$ cat src/rtl/sprite_pkg.sv
// rtl/sprite_pkg.sv - sprite geometry, colours and op encodings shared with the game FSM
package sprite_pkg;

  localparam int SCREEN_W = 160;
  localparam int SCREEN_H = 120;
  localparam int BOX_W    = 10;
  localparam int BOX_H    = 25;
  localparam int START_X  = 75;
  localparam int START_Y  = 0;
  localparam int STEP_X   = 2;

  localparam int CX_W = $clog2(BOX_W);
  localparam int CY_W = $clog2(BOX_H);

  localparam logic [2:0] FG_COLOUR   = 3'b010;
  localparam logic [2:0] BG_COLOUR   = 3'b000;
  localparam logic [2:0] OVER_COLOUR = 3'b100;

  localparam logic [1:0] OP_DRAW  = 2'b00;
  localparam logic [1:0] OP_ERASE = 2'b01;
  localparam logic [1:0] OP_OVER  = 2'b10;

  // Pending horizontal move, two's complement -1/0/+1
  localparam logic [1:0] PEND_NONE  = 2'b00;
  localparam logic [1:0] PEND_RIGHT = 2'b01;
  localparam logic [1:0] PEND_LEFT  = 2'b11;

  function automatic logic [2:0] op_colour(input logic [1:0] op, input logic odd);
    case (op)
      OP_DRAW: return odd ? ~FG_COLOUR : FG_COLOUR;
      OP_OVER: return OVER_COLOUR;
      default: return BG_COLOUR;
    endcase
  endfunction

endpackage

$ cat src/rtl/sprite_datapath_pixel_sweep_counter.sv
// rtl/sprite_datapath_pixel_sweep_counter.sv - raster cx/cy counter over a W x H box
module pixel_sweep_counter #(
  parameter int W   = 10,
  parameter int H   = 25,
  parameter int CXW = $clog2(W),
  parameter int CYW = $clog2(H)
) (
  input  logic           clk,
  input  logic           rst_n,
  input  logic           clear,
  input  logic           en,
  output logic [CXW-1:0] cx,
  output logic [CYW-1:0] cy,
  output logic           last
);

  localparam logic [CXW-1:0] CX_MAX = CXW'(W - 1);
  localparam logic [CYW-1:0] CY_MAX = CYW'(H - 1);

  logic [CXW-1:0] cx_q, cx_d;
  logic [CYW-1:0] cy_q, cy_d;

  always_comb begin
    cx_d = cx_q;
    cy_d = cy_q;
    if (clear) begin
      cx_d = '0;
      cy_d = '0;
    end else if (en) begin
      if (cx_q == CX_MAX) begin
        cx_d = '0;
        cy_d = (cy_q == CY_MAX) ? '0 : cy_q + 1'b1;
      end else begin
        cx_d = cx_q + 1'b1;
      end
    end
  end

  always_ff @(posedge clk or negedge rst_n) begin
    if (!rst_n) begin
      cx_q <= '0;
      cy_q <= '0;
    end else begin
      cx_q <= cx_d;
      cy_q <= cy_d;
    end
  end

  assign cx   = cx_q;
  assign cy   = cy_q;
  assign last = (cx_q == CX_MAX) && (cy_q == CY_MAX);

endmodule

$ cat src/rtl/sprite_datapath.sv
// rtl/sprite_datapath.sv - sprite position owner and box sweeper feeding the VGA adapter
// Optional SPRITE_CHECKER_EN: draw op uses a checkerboard of FG_COLOUR and its inverse.
module sprite_datapath
  import sprite_pkg::*;
(
  input  logic       clk,
  input  logic       reset_n,
  input  logic       soft_reset_n,
  input  logic       move_en,
  input  logic       key_left,
  input  logic       key_right,
  input  logic       load_coord,
  input  logic       datapath_en,
  input  logic       plot_in,
  input  logic [1:0] op,
  output logic [7:0] x,
  output logic [6:0] y,
  output logic [2:0] colour,
  output logic       vga_plot,
  output logic       sweep_done,
  output logic       touch_edge
);

  localparam logic [7:0]        MAX_X = 8'(SCREEN_W - BOX_W);
  localparam logic [6:0]        MAX_Y = 7'(SCREEN_H - BOX_H);
  localparam logic signed [8:0] STEP9 = 9'(STEP_X);

  logic [7:0] pos_x_q, pos_x_d;
  logic [6:0] pos_y_q, pos_y_d;
  logic [1:0] pend_dx_q, pend_dx_d;
  logic [7:0] x_q, x_d;
  logic [6:0] y_q, y_d;
  logic [2:0] colour_q, colour_d;
  logic       plot_q, plot_d;
  logic       done_q, done_d;

  logic [CX_W-1:0]  cx;
  logic [CY_W-1:0]  cy;
  logic             last;
  logic             cnt_clear, cnt_en, chk_odd;
  logic signed [8:0] nx;

  assign cnt_clear = ~soft_reset_n | load_coord;
  assign cnt_en    = soft_reset_n & ~load_coord & datapath_en;

  pixel_sweep_counter #(.W(BOX_W), .H(BOX_H)) u_sweep (
    .clk   (clk),
    .rst_n (reset_n),
    .clear (cnt_clear),
    .en    (cnt_en),
    .cx    (cx),
    .cy    (cy),
    .last  (last)
  );

`ifdef SPRITE_CHECKER_EN
  assign chk_odd = cx[0] ^ cy[0];
`else
  assign chk_odd = 1'b0;
`endif

  // Signed so a left step from x<STEP_X goes negative and clamps to 0
  always_comb begin
    nx = $signed({1'b0, pos_x_q});
    if (pend_dx_q == PEND_RIGHT)     nx = nx + STEP9;
    else if (pend_dx_q == PEND_LEFT) nx = nx - STEP9;
  end

  always_comb begin
    pos_x_d   = pos_x_q;
    pos_y_d   = pos_y_q;
    pend_dx_d = pend_dx_q;
    x_d       = x_q;
    y_d       = y_q;
    colour_d  = colour_q;
    plot_d    = 1'b0;
    done_d    = 1'b0;
    if (!soft_reset_n) begin
      pos_x_d   = 8'(START_X);
      pos_y_d   = 7'(START_Y);
      pend_dx_d = PEND_NONE;
      x_d       = '0;
      y_d       = '0;
      colour_d  = '0;
    end else if (load_coord) begin
      if (nx < 9'sd0)                      pos_x_d = '0;
      else if (nx > $signed({1'b0, MAX_X})) pos_x_d = MAX_X;
      else                                 pos_x_d = nx[7:0];
      pos_y_d   = (pos_y_q == MAX_Y) ? pos_y_q : pos_y_q + 7'd1;
      pend_dx_d = PEND_NONE;
    end else begin
      if (move_en) begin
        if (key_left && !key_right)      pend_dx_d = PEND_LEFT;
        else if (key_right && !key_left) pend_dx_d = PEND_RIGHT;
      end
      if (datapath_en) begin
        x_d      = pos_x_q + 8'(cx);
        y_d      = pos_y_q + 7'(cy);
        colour_d = op_colour(op, chk_odd);
        plot_d   = plot_in;
        done_d   = last;
      end
    end
  end

  always_ff @(posedge clk or negedge reset_n) begin
    if (!reset_n) begin
      pos_x_q   <= 8'(START_X);
      pos_y_q   <= 7'(START_Y);
      pend_dx_q <= PEND_NONE;
      x_q       <= '0;
      y_q       <= '0;
      colour_q  <= '0;
      plot_q    <= 1'b0;
      done_q    <= 1'b0;
    end else begin
      pos_x_q   <= pos_x_d;
      pos_y_q   <= pos_y_d;
      pend_dx_q <= pend_dx_d;
      x_q       <= x_d;
      y_q       <= y_d;
      colour_q  <= colour_d;
      plot_q    <= plot_d;
      done_q    <= done_d;
    end
  end

  assign x          = x_q;
  assign y          = y_q;
  assign colour     = colour_q;
  assign vga_plot   = plot_q;
  assign sweep_done = done_q;
  assign touch_edge = (pos_y_q == MAX_Y);

endmodule

$ cat config.mk
export PLATFORM = asap7
export DESIGN_NAME = sprite_datapath
export DESIGN_NICKNAME = d
export VERILOG_FILES = /design/src/rtl/sprite_pkg.sv /design/src/rtl/sprite_datapath_pixel_sweep_counter.sv /design/src/rtl/sprite_datapath.sv
export SDC_FILE = /design/constraint.sdc
export NUM_CORES = 1
export LEC_CHECK = 0
export ABC_AREA = 1
export BUFFER_PORTS_ARGS = -buffer_cell BUFx4_ASAP7_75t_R
export CORE_MARGIN = 1
export CORE_UTILIZATION = 55
export CORNER = BC
export DETAILED_ROUTE_END_ITERATION = 16
export MAX_ROUTING_LAYER = M5
export PLACE_DENSITY = 0.8
export SETUP_SLACK_MARGIN = 15.0
export SLEW_MARGIN = 20
export SYNTH_ARGS = -nofsm -noshare
export SYNTH_HDL_FRONTEND = slang
export SYNTH_SLANG_ARGS = --single-unit
$ cat constraint.sdc
# times in ps, capacitances in fF
create_clock -name clk -period 290 [get_ports clk]
set_clock_uncertainty 20 [all_clocks]
set_input_delay 43.5 -clock clk [delete_from_list [all_inputs] [get_ports clk]]
set_output_delay 43.5 -clock clk [all_outputs]
set_load 0.5 [all_outputs]
$ cat asap7_excerpts/config.mk
# Some lines of asap7/config.mk
# A value set with ?= is a default, which the design's own settings replace.
export DONT_USE_CELLS          = *x1p*_ASAP7* *xp*_ASAP7*
export DONT_USE_CELLS          += SDF* ICG*
export MIN_ROUTING_LAYER       ?= M2
export MIN_CLK_ROUTING_LAYER   ?= M4
export MAX_ROUTING_LAYER       ?= M7
$ cat asap7_excerpts/tech.lef
# Some lines of asap7/lef/asap7_tech_1x_201209.lef
LAYER M2
  TYPE ROUTING ;
  DIRECTION HORIZONTAL ;
  WIDTH 0.018 ;
  PITCH 0.045 0.036 ;
END M2
LAYER M3
  TYPE ROUTING ;
  DIRECTION VERTICAL ;
  PITCH 0.036 ;
  WIDTH 0.018 ;
END M3
LAYER M4
  TYPE ROUTING ;
  DIRECTION HORIZONTAL ;
  PITCH 0.048 ;
  WIDTH 0.024 ;
END M4
LAYER M5
  TYPE ROUTING ;
  DIRECTION VERTICAL ;
  PITCH 0.048 ;
  WIDTH 0.024 ;
END M5
LAYER M6
  TYPE ROUTING ;
  DIRECTION HORIZONTAL ;
  PITCH 0.064 ;
  WIDTH 0.032 ;
END M6
LAYER M7
  TYPE ROUTING ;
  DIRECTION VERTICAL ;
  PITCH 0.064 ;
  WIDTH 0.032 ;
  TYPE ROUTING ;
  DIRECTION VERTICAL ;
END M7
# Some lines of asap7/lef/asap7sc7p5t_28_R_1x_220121a.lef
SITE asap7sc7p5t
  CLASS CORE ;
  SIZE 0.054 BY 0.270 ;
END asap7sc7p5t
$ cat asap7_excerpts/setRC.tcl
# Some lines of asap7/setRC.tcl
# Resistance in kohm and capacitance in fF, per um of wire. Final timing uses extracted values instead.
set_layer_rc -layer M2 -resistance 4.62311E-02 -capacitance 1.84542E-01
set_layer_rc -layer M3 -resistance 3.63251E-02 -capacitance 1.53955E-01
set_layer_rc -layer M4 -resistance 2.03083E-02 -capacitance 1.89434E-01
set_layer_rc -layer M5 -resistance 1.93005E-02 -capacitance 1.71593E-01
set_layer_rc -layer M6 -resistance 1.18619E-02 -capacitance 1.76146E-01
set_layer_rc -layer M7 -resistance 1.25311E-02 -capacitance 1.47030E-01
set_wire_rc -signal -resistance 3.23151E-02 -capacitance 1.73323E-01
set_wire_rc -clock -resistance 5.13971E-02 -capacitance 1.44549E-01
$ cat asap7_excerpts/cells.lib
/* An excerpt, not the whole library; the values are those that the flow read. Cells: for some kinds
   of gate, the type with the most total area after synthesis of the first run. It also covers part
   of the worst setup path after layout of the first run. Some of that path's arcs have their delay
   table, with only the index points near the path's slews and loads. Units and nominal conditions,
   the same in each file, are given once. Other cells, attributes and tables are omitted. */
/* asap7/lib/NLDM/asap7sc7p5t_INVBUF_RVT_FF_nldm_220122.lib.gz */
library (asap7sc7p5t_INVBUF_RVT_FF_nldm_211120) {
  delay_model : table_lookup;
  capacitive_load_unit (1,ff);
  leakage_power_unit : "1pW";
  time_unit : "1ps";
  voltage_unit : "1V";
  nom_temperature : 0;
  nom_voltage : 0.77;
  operating_conditions (PVT_0P77V_0C) {
    process : 1;
    temperature : 0;
    voltage : 0.77;
  }
  lu_table_template (delay_template_7x7_x1) {
    variable_1 : input_net_transition;
    variable_2 : total_output_net_capacitance;
  }
  cell (BUFx4_ASAP7_75t_R) {
    area : 0.10206;
    pin (Y) {
      direction : output;
      function : "A";
      timing () {
        related_pin : "A";
        timing_sense : positive_unate;
        timing_type : combinational;
        cell_rise (delay_template_7x7_x1) {
          index_1 ("10, 20, 40");
          index_2 ("2.88, 5.76, 11.52");
          values ( \
            "19.4929, 22.2241, 26.7628", \
            "22.6094, 25.2545, 29.7397", \
            "27.7883, 30.476, 35.002" \
          );
        }
      }
    }
    pin (A) {
      direction : input;
      capacitance : 0.581966;
    }
  }
  cell (INVx1_ASAP7_75t_R) {
    area : 0.04374;
    leakage_power () {
      value : 32.6162;
    }
    pin (Y) {
      direction : output;
      function : "!A";
    }
    pin (A) {
      direction : input;
      capacitance : 0.683716;
    }
  }
}
/* asap7/lib/NLDM/asap7sc7p5t_SIMPLE_RVT_FF_nldm_211120.lib.gz */
library (asap7sc7p5t_SIMPLE_RVT_FF_nldm_250407) {
  lu_table_template (delay_template_7x7) {
    variable_1 : input_net_transition;
    variable_2 : total_output_net_capacitance;
  }
  cell (AND2x4_ASAP7_75t_R) {
    area : 0.1458;
    pin (Y) {
      direction : output;
      function : "(A * B)";
      timing () {
        related_pin : "A";
        timing_sense : positive_unate;
        timing_type : combinational;
        cell_rise (delay_template_7x7) {
          index_1 ("20, 40, 80");
          index_2 ("2.88, 5.76");
          values ( \
            "16.8354, 19.3491", \
            "19.2631, 21.8257", \
            "22.5092, 25.1424" \
          );
        }
      }
    }
    pin (A) {
      direction : input;
      capacitance : 1.12829;
    }
    pin (B) {
      direction : input;
      capacitance : 1.0873;
    }
  }
  cell (AND3x4_ASAP7_75t_R) {
    area : 0.20412;
    pin (Y) {
      direction : output;
      function : "(A * B * C)";
      timing () {
        related_pin : "A";
        timing_sense : positive_unate;
        timing_type : combinational;
        cell_rise (delay_template_7x7) {
          index_1 ("5, 10");
          index_2 ("2.88, 5.76");
          values ( \
            "18.9065, 21.8589", \
            "20.2761, 23.2272" \
          );
        }
      }
    }
    pin (A) {
      direction : input;
      capacitance : 1.08526;
    }
    pin (B) {
      direction : input;
      capacitance : 1.04071;
    }
    pin (C) {
      direction : input;
      capacitance : 1.07619;
    }
  }
  cell (NAND2x1_ASAP7_75t_R) {
    area : 0.08748;
    cell_leakage_power : 73.0228;
    leakage_power () {
      value : 73.0228;
    }
    pin (Y) {
      direction : output;
      function : "(!A) + (!B)";
    }
    pin (A) {
      direction : input;
      capacitance : 1.07898;
    }
    pin (B) {
      direction : input;
      capacitance : 1.08055;
    }
  }
  cell (NOR2x2_ASAP7_75t_R) {
    area : 0.1458;
    pin (Y) {
      direction : output;
      function : "(!A * !B)";
      timing () {
        related_pin : "B";
        timing_sense : negative_unate;
        timing_type : combinational;
        cell_rise (delay_template_7x7) {
          index_1 ("40, 80, 160");
          index_2 ("1.44, 2.88, 5.76");
          values ( \
            "11.6423, 15.2468, 21.14", \
            "14.76, 19.5049, 27.2185", \
            "18.9692, 25.131, 35.1373" \
          );
        }
      }
    }
    pin (A) {
      direction : input;
      capacitance : 2.10831;
    }
    pin (B) {
      direction : input;
      capacitance : 2.22658;
    }
  }
}
/* asap7/lib/NLDM/asap7sc7p5t_SEQ_RVT_FF_nldm_220123.lib */
library (asap7sc7p5t_SEQ_RVT_FF_nldm_220123) {
  lu_table_template (delay_template_7x7) {
    variable_1 : input_net_transition;
    variable_2 : total_output_net_capacitance;
  }
  cell (DFFASRHQNx1_ASAP7_75t_R) {
    area : 0.37908;
    leakage_power () {
      value : 190.671;
    }
    pin (QN) {
      direction : output;
      function : "IQN";
      timing () {
        related_pin : "CLK";
        timing_sense : non_unate;
        timing_type : rising_edge;
        cell_fall (delay_template_7x7) {
          index_1 ("20, 40");
          index_2 ("2.88, 5.76, 11.52");
          values ( \
            "51.0991, 60.73, 76.2625", \
            "55.2367, 64.8754, 80.4174" \
          );
        }
      }
    }
    pin (CLK) {
      direction : input;
      capacitance : 0.503152;
    }
    pin (D) {
      direction : input;
      capacitance : 0.623429;
    }
    pin (RESETN) {
      direction : input;
      capacitance : 0.802909;
    }
    pin (SETN) {
      direction : input;
      capacitance : 1.16446;
    }
    ff (IQN,IQNN) {
      clear : "!SETN";
      clocked_on : "CLK";
      next_state : "!D";
      preset : "!RESETN";
    }
  }
}
Cells and area after synthesis of the first run, for the excerpt's cell types

Instances and area:

| cell type        | count | area (sq um) |
|---|---|---|
| DFFASRHQNx1      | 45    | 17.059 |
| INVx1            | 64    | 2.799 |
| NAND2x1          | 27    | 2.362 |
| NOR2x2           | 8     | 1.166 |
| AND2x4           | 2     | 0.292 |
| AND3x4           | 1     | 0.204 |
| BUFx4            | 1     | 0.102 |
| other types (29) | 170   | 18.429 |
| all cells        | 318   | 42.413 |

Slew, load and delay along the final worst setup path of the first run

Extracted parasitics: loads include the wires, and delays are computed at the effective capacitance, not at the whole load.

Path kind: reg2out
Clock arrival at the launching flip-flop: 40.4 ps

Arcs:

| cell type   | pins      | edges        | input wire delay (ps) | slew at the input (ps) | fanout | output load (fF) | arc delay (ps) |
|---|---|---|---|---|---|---|---|
| DFFASRHQNx1 | CLK to QN | rise to fall | 0.0                   | 29.5                   | 3      | 6.22             | 63.6 |
| NOR2x2      | B to Y    | fall to rise | 0.6                   | 44.2                   | 3      | 2.48             | 14.6 |
| AND3x1      | A to Y    | rise to rise | 0.2                   | 18.9                   | 3      | 3.29             | 27.6 |
| AND2x4      | A to Y    | rise to rise | 0.4                   | 24.5                   | 4      | 3.41             | 17.7 |
| AND3x4      | A to Y    | rise to rise | 0.4                   | 9.6                    | 2      | 3.21             | 20.4 |
| BUFx4       | A to Y    | rise to rise | 0.1                   | 11.0                   | 1      | 0.64             | 17.7 |

Arrival time: 203.8 ps
Required time: 226.5 ps
Path slack: 22.7 ps

==> out/metrics.yaml, run 1 <==
setup_path:
  worstPathMaxFanout: 4
  rrSetupSlack_ps: 30
  cp.required_ps: 227
  rr_startpoint: "pos_x_q[0]"
  cp_cell_sequence: "NOR2x2 > AND3x1 > AND2x4 > AND3x4 > BUFx4"
  startpoint_type: "flip-flop"
  max_stage_delay_ps: 64
  endpoint_kind: "output pin"
  worstRegToRegCells: 9
  cp_slowest_cell: "DFFASRHQNx1"
  critPathKind: "flip-flop to output pin"
  crit-reg2reg-capture: "x[4]"
  worstPathArrival_ps: 204
routing:
  first_pass_iters: 4
  route.m4.wl_um: 80
  via_count: 2968
  totalWireLength_um: 758
  drtIter0Drc: 69
  wire_per_inst_um: 1.62
  ant_nets: 0
  m3_length_um: 383
  vias_per_cell: 6.34
  wl_m2_um: 272
  route.detailed.drc: 0
cts:
  clockRootBuffer: "BUFx2"
  cts_max_level: 2
  clk_pin_slew_ps: 30
  clkSinkCount: 45
  cts_buffers: 5
  ctsResizeCount: 0
  clk_latency_ps: 40
  cts_tree: "built"
  clock_path_buffers: 2
yosys:
  synthArstFlopShare_pct: 100
  synth_area_um2: 42.4
  seq_area_frac_synth_pct: 40.2
  synth-simple-area-share_pct: 24.9
  synth_xor_area_share_pct: 2.65
  synth-seq-cells: 45
  synth_fa_ha_area_share_pct: 2.89
  synth_comb_area_leader: "simple AND/OR/NAND/NOR gates"
  synth-compound-area-share_pct: 19.6
  syn_avg_cell_area_um2: 0.133
  ys_types: 36
  synthFlopType: "DFFASRHQNx1"
  syn_inst: 318
  yosys_warnings: 1
place:
  port_buffers: 30
  place.gp.congestion: 0.613
  place_inst: 454
  placed_area_um2: 49.1
  dp_hpwl_um: 595
global_routing:
  grt_pass1_wl_um: 1260
  grt-ovfl-total: 0
  grt_max_degree: 46
  grtUsageTotal_pct: 11.1
  grt_pass1_vias: 2771
worst_hold_path:
  hold_path.class: "input pin to flip-flop"
  hold_depth: 2
  min_to: "colour[2]"
  min_from: "op[1]"
cells_and_area:
  final_cell_mix: "INVx1, DFFASRHQNx1, TIEHIx1"
  drive_gt1_share_pct: 26.5
  nFillCells: 413
  area_growth_pct: 18.9
  fin_area_um2: 50.4
  post-route-util_pct: 66.7
  final_common_cell: "INVx1"
  nets: 421
  antennaDiodeCount: 0
  fin_cells: 468
timing:
  min_period_ps: 267
  rsz0062_at_grt: "no"
  tns_ps: 0
  maxSlewViolCount: 0
  fin_crit_sh_pct: 92.2
  finalHoldViolations: 0
  slew_headroom_pct: 71.7
  clock.fmax_mhz: 3740
  holdWs_ps: 3.09
  worstMarginPinSlew_ps: 90.5
  setup_viol: 0
floorplanning:
  core-area_um2: 75.6
  rows: 32
  die_area_um2: 116
  pin_count: 32
  die_h_um: 10.8
  start_util_pct: 56.1
  dieWidth_um: 10.8
pwr:
  seqPwrFrac_pct: 44.3
  p_leak_nw: 26.2
  sw_frac_of_total_pct: 36.2
  irDropWorstVdd_mv: 2.09
  combPwrFrac_pct: 22.7
  internal_power_mw: 0.223
  p_switching_mw: 0.127
  pwr-share-clk_pct: 33.0
  power.density_mw_per_mm2: 6940
job:
  maxCapViolCount: 0
status:
  status: "finished clean"
cells in the mapped netlist (all sizes together), types with 3 or more instances:
cell type  number  share of area (%)
NAND3           4                2.1
AO21           15                3.1
AO22            3               0.93
DFFASRHQN      45                 40
AND3           15                3.4
BUF            10                1.9
FA              6                2.9
NOR3            3                1.1
NOR2           26                6.5
AOI21          11                3.0
AO32           20                5.5
OR2             4               0.83
OAI21          16                4.4
AND2           17                3.8
INV            71                7.7
XOR2            7                2.6
OA21            8                1.9
NAND2          28                5.9
per-stage QoR:
step | setup WS, ps | power [mW]
global route | 15.5 | 0.362
CTS | 20.5 | 0.349
floorplan | 23.8 | 0.215
global placement | 29.8 | 0.236
detailed placement | 26.2 | 0.237
finish | 22.7 | 0.350
cells by family after synthesis:
kind of cell	after synthesis
simple gates	102
xor+xnor	7
fa+ha+maj	6
buf+inv	81
flops	45
other cells	2
compound gates	75
sequential cells by signal, indices dropped and copies added, names as in the netlist, 2 cells and up:
signal      count
pos_y_q         7
y               7
u_sweep.cy      5
pend_dx_q       2
u_sweep.cx      4
x               8
colour          2
pos_x_q         8
worst max-delay path, delay by kind of cell (launching register included):
| kind | cells | cell delay [ps] |
|---|---|---|
| buffers and inverters | 1 | 18 |
| DFF | 1 | 64 |
| and+or+nand+nor | 4 | 80 |
metal layers:
metal  up-vias  global-route usage [%]  part of all wire [%]
M1        1134                       -                     -
M2        1632                    19.8                    36
M3         179                    17.5                    51
M4          23                    2.28                    11
M5           0                    2.00                   2.8
M6           0                       -                     0
M7           -                       -                     0
how the worst max path moves through the flow:
stage	start	endpoint	cells after the start	slack, ps
after floorplan	u_sweep.cx[0]	x[7]	10	24
after global placement	pos_x_q[1]	pos_x_q[4]	9	30
after detailed placement	pos_x_q[1]	pos_x_q[6]	9	26
after CTS	pos_x_q[1]	pos_x_q[5]	9	20
after global routing	pos_y_q[1]	touch_edge	5	16
final	pos_y_q[1]	touch_edge	5	23
layout make-up:
cell class / count / area, um^2 / share of cell area, %
tap: 64 / 1.87 / 3.70
sequential: 45 / 17.1 / 33.8
timing repair buffer: 45 / 4.45 / 8.82
inverter: 71 / 3.27 / 6.47
clock buffer: 7 / 0.612 / 1.21
multi-input combinational: 190 / 21.2 / 42.0
tie: 46 / 2.01 / 3.99
what timing repair did:
action | in CTS | in global routing
hold endpoints to repair | 43 | 0
hold buffers | 3 | 0
setup buffers | 0 | 4
setup endpoints to repair | 0 | 4
power by group through the flow:
| stage | clock, mW | sequential [mW] | combinational (mW) |
|---|---|---|---|
| finish | 0.116 | 0.155 | 0.0796 |
| global route | 0.123 | 0.155 | 0.0836 |
| CTS | 0.116 | 0.156 | 0.0771 |
| detailed placement | 0 | 0.161 | 0.0760 |
| global placement | 0 | 0.161 | 0.0753 |
| floorplan | 0 | 0.161 | 0.0548 |
No activity file was read; power rests on OpenSTA's default activity.
==> run 2: changes to the inputs <==
--- a/config.mk
+++ b/config.mk
@@ -5,7 +5,6 @@
 export SDC_FILE = /design/constraint.sdc
 export NUM_CORES = 1
 export LEC_CHECK = 0
-export ABC_AREA = 1
 export BUFFER_PORTS_ARGS = -buffer_cell BUFx4_ASAP7_75t_R
 export CORE_MARGIN = 1
 export CORE_UTILIZATION = 55
@@ -13,6 +12,7 @@
 export DETAILED_ROUTE_END_ITERATION = 16
 export MAX_ROUTING_LAYER = M5
 export PLACE_DENSITY = 0.8
+export RECOVER_POWER = 50
 export SETUP_SLACK_MARGIN = 15.0
 export SLEW_MARGIN = 20
 export SYNTH_ARGS = -nofsm -noshare
==> out/metrics.yaml, run 2 <==
routing:
  wl_m2_um: 275
  drtIter0Drc: 121
  first_pass_iters: 4
  totalWireLength_um: 743
  m3_length_um: 379
  via_count: 2867
  route.detailed.drc: 0
  wire_per_inst_um: 1.73
  route.m4.wl_um: 67
  vias_per_cell: 6.67
  ant_nets: 0
setup_path:
  cp.required_ps: 297
  cp_num_buf_inv: 1
  worstPathMaxFanout: 7
  endpoint_kind: "flip-flop"
  worstPathArrival_ps: 275
  max_stage_delay_ps: 54
  crit-reg2reg-capture: "pos_x_q[6]"
  crit_family: "simple AND/OR/NAND/NOR gates"
  cp_slowest_cell: "DFFASRHQNx1"
  cp_cell_sequence: "INVx1 > AND5x2 > AND3x2 > XNOR2x1 > AND2x2 > OA211x2 > NOR2x2 > AO221x1"
  rrSetupSlack_ps: 22
  rr_startpoint: "pend_dx_q[0]"
  critPathKind: "flip-flop to flip-flop"
  startpoint_type: "flip-flop"
  worstRegToRegCells: 8
worst_hold_path:
  hold_depth: 3
  min_to: "colour[2]"
  hold_path.class: "input pin to flip-flop"
  min_from: "op[0]"
global_routing:
  grtUsageTotal_pct: 10.9
  grt_max_degree: 46
  grt-ovfl-total: 0
  grt_pass1_vias: 2589
  grt_pass1_wl_um: 1220
floorplanning:
  rows: 31
  die_area_um2: 113
  core-area_um2: 71.9
  start_util_pct: 56.9
  die_h_um: 10.6
  pin_count: 32
  dieWidth_um: 10.6
yosys:
  yosysMostFrequentCell: "DFFASRHQNx1"
  synth.area.top_cells: "DFFASRHQNx1, AO32x1, INVx1"
  synthFlopType: "DFFASRHQNx1"
  synthArstFlopShare_pct: 100
  yosys_warnings: 1
  syn_inst: 291
  synth-seq-cells: 45
  syn_avg_cell_area_um2: 0.141
  ys_top_cells_by_count: "DFFASRHQNx1, INVx1, AO32x1"
  seq_area_frac_synth_pct: 41.7
  ys_types: 35
  synth_area_leader_cell: "DFFASRHQNx1"
  synth_area_um2: 40.9
  synth_top_area_share_pct: 41.7
cells_and_area:
  final_cell_mix: "INVx1, DFFASRHQNx1, TIEHIx1"
  fin_cells: 430
  antennaDiodeCount: 0
  final_common_cell: "INVx1"
  drive_gt1_share_pct: 30.4
  area_growth_pct: 17.1
  fin_area_um2: 47.9
  nets: 384
  post-route-util_pct: 66.6
status:
  status: "finished clean"
place:
  dp_hpwl_um: 545
  dp_slack_ps: 20.9
  place_inst: 417
  port_buffers: 30
  placed_area_um2: 46.9
  place.gp.congestion: 0.616
timing:
  layout_setup_ws_ps: 21.6
  fin_crit_sh_pct: 92.6
  min_period_ps: 268
  worstMarginPinSlew_ps: 148
  finalHoldViolations: 0
  slew_headroom_pct: 53.8
  maxSlewViolCount: 0
  rsz0062_at_grt: "no"
  tns_ps: 0
  setup_viol: 0
  clock.fmax_mhz: 3730
cts:
  clk_latency_ps: 41
  cts_buffers: 5
  ctsResizeCount: 0
  cts_max_level: 2
  cts_tree: "built"
  clockRootBuffer: "BUFx2"
  clk_pin_slew_ps: 33
  clkSinkCount: 45
  clock_path_buffers: 2
pwr:
  p_leak_nw: 25.2
  power.density_mw_per_mm2: 7180
  irDropWorstVdd_mv: 2.49
job:
  maxCapViolCount: 0
[run 2: cells by family (layout without fill, tap and decap cells)]
family | Yosys count | after routing | synth area share [%]
simple gates | 85 | 85 | 19.2
buf+inv | 65 | 98 | 8.88
compound gates | 64 | 64 | 17.7
flops | 45 | 45 | 41.7
xor+xnor | 22 | 22 | 8.66
fa+ha+maj | 8 | 8 | 3.64
other cells | 2 | 46 | 0.214
[run 2: repair_timing]
action | 4_1_cts | 5_1_grt
setup endpoints to repair | 0 | 1
hold endpoints to repair | 43 | 0
setup buffers | 0 | 2
hold buffers | 3 | 0
[run 2: power by group]
| part | internal, mW | total (mW) | leakage (nW) | switching (mW) |
|---|---|---|---|---|
| registers | 0.145 | 0.151 | 4.65 | 0.00541 |
| clock network | 0.0509 | 0.128 | 0.544 | 0.0772 |
| logic | 0.0290 | 0.0650 | 20.0 | 0.0360 |
[run 2: layout make-up]
class                      instances  area, um^2
tap                               62        1.81
clock inverter                     2       0.146
clock buffer                       6       0.598
tie                               46        2.01
sequential                        45        17.1
inverter                          47        2.07
timing repair buffer              43        4.07
multi-input combinational        179        20.1
fill                             387        24.0
[run 2: how the worst max path moves through the flow]
stage	start	end	cells after the start
finish	pend_dx_q[0]	pos_x_q[6]	8
global route	u_sweep.cx[1]	x[7]	8
CTS	u_sweep.cx[0]	x[7]	9
detailed placement	u_sweep.cx[0]	x[7]	9
global placement	u_sweep.cx[0]	x[7]	9
floorplan	pos_x_q[0]	x[7]	9
[run 2: metrics by stage]
step,total power [mW],hold WS [ps]
2_1_floorplan,0.202,-2.29
3_3_place_gp,0.219,18.6
3_5_place_dp,0.219,18.9
6_report,0.344,3.25
5_1_grt,0.354,1.88
4_1_cts,0.346,3.29
[run 2: worst reg2reg max path: cells and delay by family, from the launching register on]
kind | cells | stage delay, ps
AO/OA/AOI/OAI | 2 | 54
XOR/XNOR | 1 | 8
buffers and inverters | 1 | 25
flip-flops | 1 | 54
AND/OR/NAND/NOR | 4 | 94
[run 2: per-layer routing]
layer	track usage [%]	vias to the layer above	share of wire (%)
M1	-	1073	-
M2	19.8	1607	37
M3	17.0	168	51
M4	1.52	19	9.0
M5	2.38	0	2.7
M6	-	0	0
M7	-	-	0
==> run 3: changes to the inputs <==
--- a/config.mk
+++ b/config.mk
@@ -7,13 +7,12 @@
 export LEC_CHECK = 0
 export BUFFER_PORTS_ARGS = -buffer_cell BUFx4_ASAP7_75t_R
 export CORE_MARGIN = 1
-export CORE_UTILIZATION = 55
+export CORE_UTILIZATION = 57
 export CORNER = BC
 export DETAILED_ROUTE_END_ITERATION = 16
 export MAX_ROUTING_LAYER = M5
-export PLACE_DENSITY = 0.8
+export PLACE_DENSITY = 0.82
 export RECOVER_POWER = 50
-export SETUP_SLACK_MARGIN = 15.0
 export SLEW_MARGIN = 20
 export SYNTH_ARGS = -nofsm -noshare
 export SYNTH_HDL_FRONTEND = slang
==> out/metrics.yaml, run 3 (same netlist as run 2, synthesis figures left out) <==
place:
  port_buffers: 30
  dp_hpwl_um: 542
  place.gp.congestion: 0.606
  place_inst: 417
setup_path:
  startpoint_type: "flip-flop"
  max_stage_delay_ps: 55
  endpoint_kind: "flip-flop"
  worstPathArrival_ps: 282
  cp_cell_sequence: "OR2x2 > FAx1 > INVx1 > FAx1 > FAx1 > OR3x1 > NOR2x1 > XNOR2x2 > AO32x1"
  cp_slowest_cell: "DFFASRHQNx1"
  cp.required_ps: 297
  cp_num_buf_inv: 1
  critPathKind: "flip-flop to flip-flop"
  path_common_cell: "FAx1"
  crit_family: "adder cells"
  worstPathMaxFanout: 4
floorplanning:
  dieWidth_um: 10.5
  start_util_pct: 58.0
  rows: 31
  die_h_um: 10.5
  core-area_um2: 70.5
  pin_count: 32
  die_area_um2: 110
global_routing:
  grt_max_degree: 46
  grt_pass1_wl_um: 1220
  grt_pass1_vias: 2534
  grt-ovfl-total: 0
  grtUsageTotal_pct: 10.9
routing:
  route.detailed.drc: 0
  ant_nets: 0
  via_count: 2846
  wire_per_inst_um: 1.71
  wl_m2_um: 285
  totalWireLength_um: 730
  vias_per_cell: 6.67
  m3_length_um: 360
  first_pass_iters: 4
  route.m4.wl_um: 71
  drtIter0Drc: 89
cells_and_area:
  drive_gt1_share_pct: 29.9
  nets: 382
  antennaDiodeCount: 0
  area_growth_pct: 16.4
  fin_cells: 427
  final_cell_mix: "INVx1, DFFASRHQNx1, TIEHIx1"
  final_common_cell: "INVx1"
timing:
  setup_viol: 0
  clock.fmax_mhz: 3630
  finalHoldViolations: 0
  worstMarginPinSlew_ps: 159
  maxSlewViolCount: 0
  slew_headroom_pct: 50.3
  min_period_ps: 275
  holdWs_ps: 5.31
  rsz0062_at_grt: "no"
  tns_ps: 0
  fin_crit_sh_pct: 94.9
cts:
  cts_max_level: 2
  clk_latency_ps: 41
  cts_setup_buffers: 0
  cts_buffers: 5
  clockRootBuffer: "BUFx2"
  cts_tree: "built"
  clkSinkCount: 45
  clk_pin_slew_ps: 30
  clock_path_buffers: 2
pwr:
  power.density_mw_per_mm2: 6950
  irDropWorstVdd_mv: 2.19
  total_power_mw: 0.331
  p_leak_nw: 24.8
worst_hold_path:
  hold_path.class: "input pin to flip-flop"
job:
  maxCapViolCount: 0
status:
  status: "finished clean"
[run 3: worst paths after layout]
| check | startpoint | endpoint | slack [ps] | cells past startpoint |
|---|---|---|---|---|
| setup reg to reg | u_sweep.cx[0] | x[7] | 15 | 9 |
| hold reg to reg | x[3] | x[3] | 19 | 1 |
| min in group asynchronous | reset_n | sweep_done | 16 | 2 |
| setup / recovery | u_sweep.cx[0] | x[7] | 15 | 9 |
| max in group asynchronous | reset_n | pos_x_q[6] | 165 | 2 |
| hold / removal | op[0] | colour[2] | 5 | 3 |
[run 3: repair_timing]
item                      in CTS  in global routing
hold buffers                   2                  1
resized for setup              0                  0
hold endpoints to repair      42                  1
[run 3: final cells by class]
cell class,count,area [um^2]
fillers,389,22.9
multi-input cells,179,20.1
flip-flops and latches,45,17.1
repair buffers,41,3.91
inverters,47,2.07
tie cells,46,2.01
well taps,62,1.81
clock buffers,6,0.539
clock inverters,1,0.0875
[run 3: through the flow]
| stage | instance area [um^2] | util [%] | setup slack (ps) |
|---|---|---|---|
| 6_report | 47.6 | 67.5 | 14.7 |
| 2_1_floorplan | 42.8 | - | 25.8 |
| 5_1_grt | 47.6 | 67.5 | 4.35 |
| 3_3_place_gp | 46.9 | 66.5 | 25.0 |
| 4_1_cts | 47.6 | 67.6 | 14.5 |
| 3_5_place_dp | 46.9 | 66.5 | 21.1 |
[run 3: power breakdown]
| group | leakage [nW] | internal [mW] | switching, mW |
|---|---|---|---|
| Clock | 0.435 | 0.0414 | 0.0742 |
| Sequential | 4.65 | 0.145 | 0.00583 |
| Combinational | 19.7 | 0.0287 | 0.0357 |
| Total | 24.8 | 0.215 | 0.116 |
[run 3: tightest hold or removal path, delay by kind of cell]
kind	cells	cell delay [ps]
buffers and inverters	2	21
AOI/OAI and AO/OA	1	16
[run 3: layer usage]
metal	global-route usage [%]	up-vias	part of all wire, %
M3	16.5	197	49
M1	-	1068	-
M2	21.1	1562	39
M6	-	0	0
M7	-	-	0
M4	1.73	19	9.7
M5	1.57	0	1.6
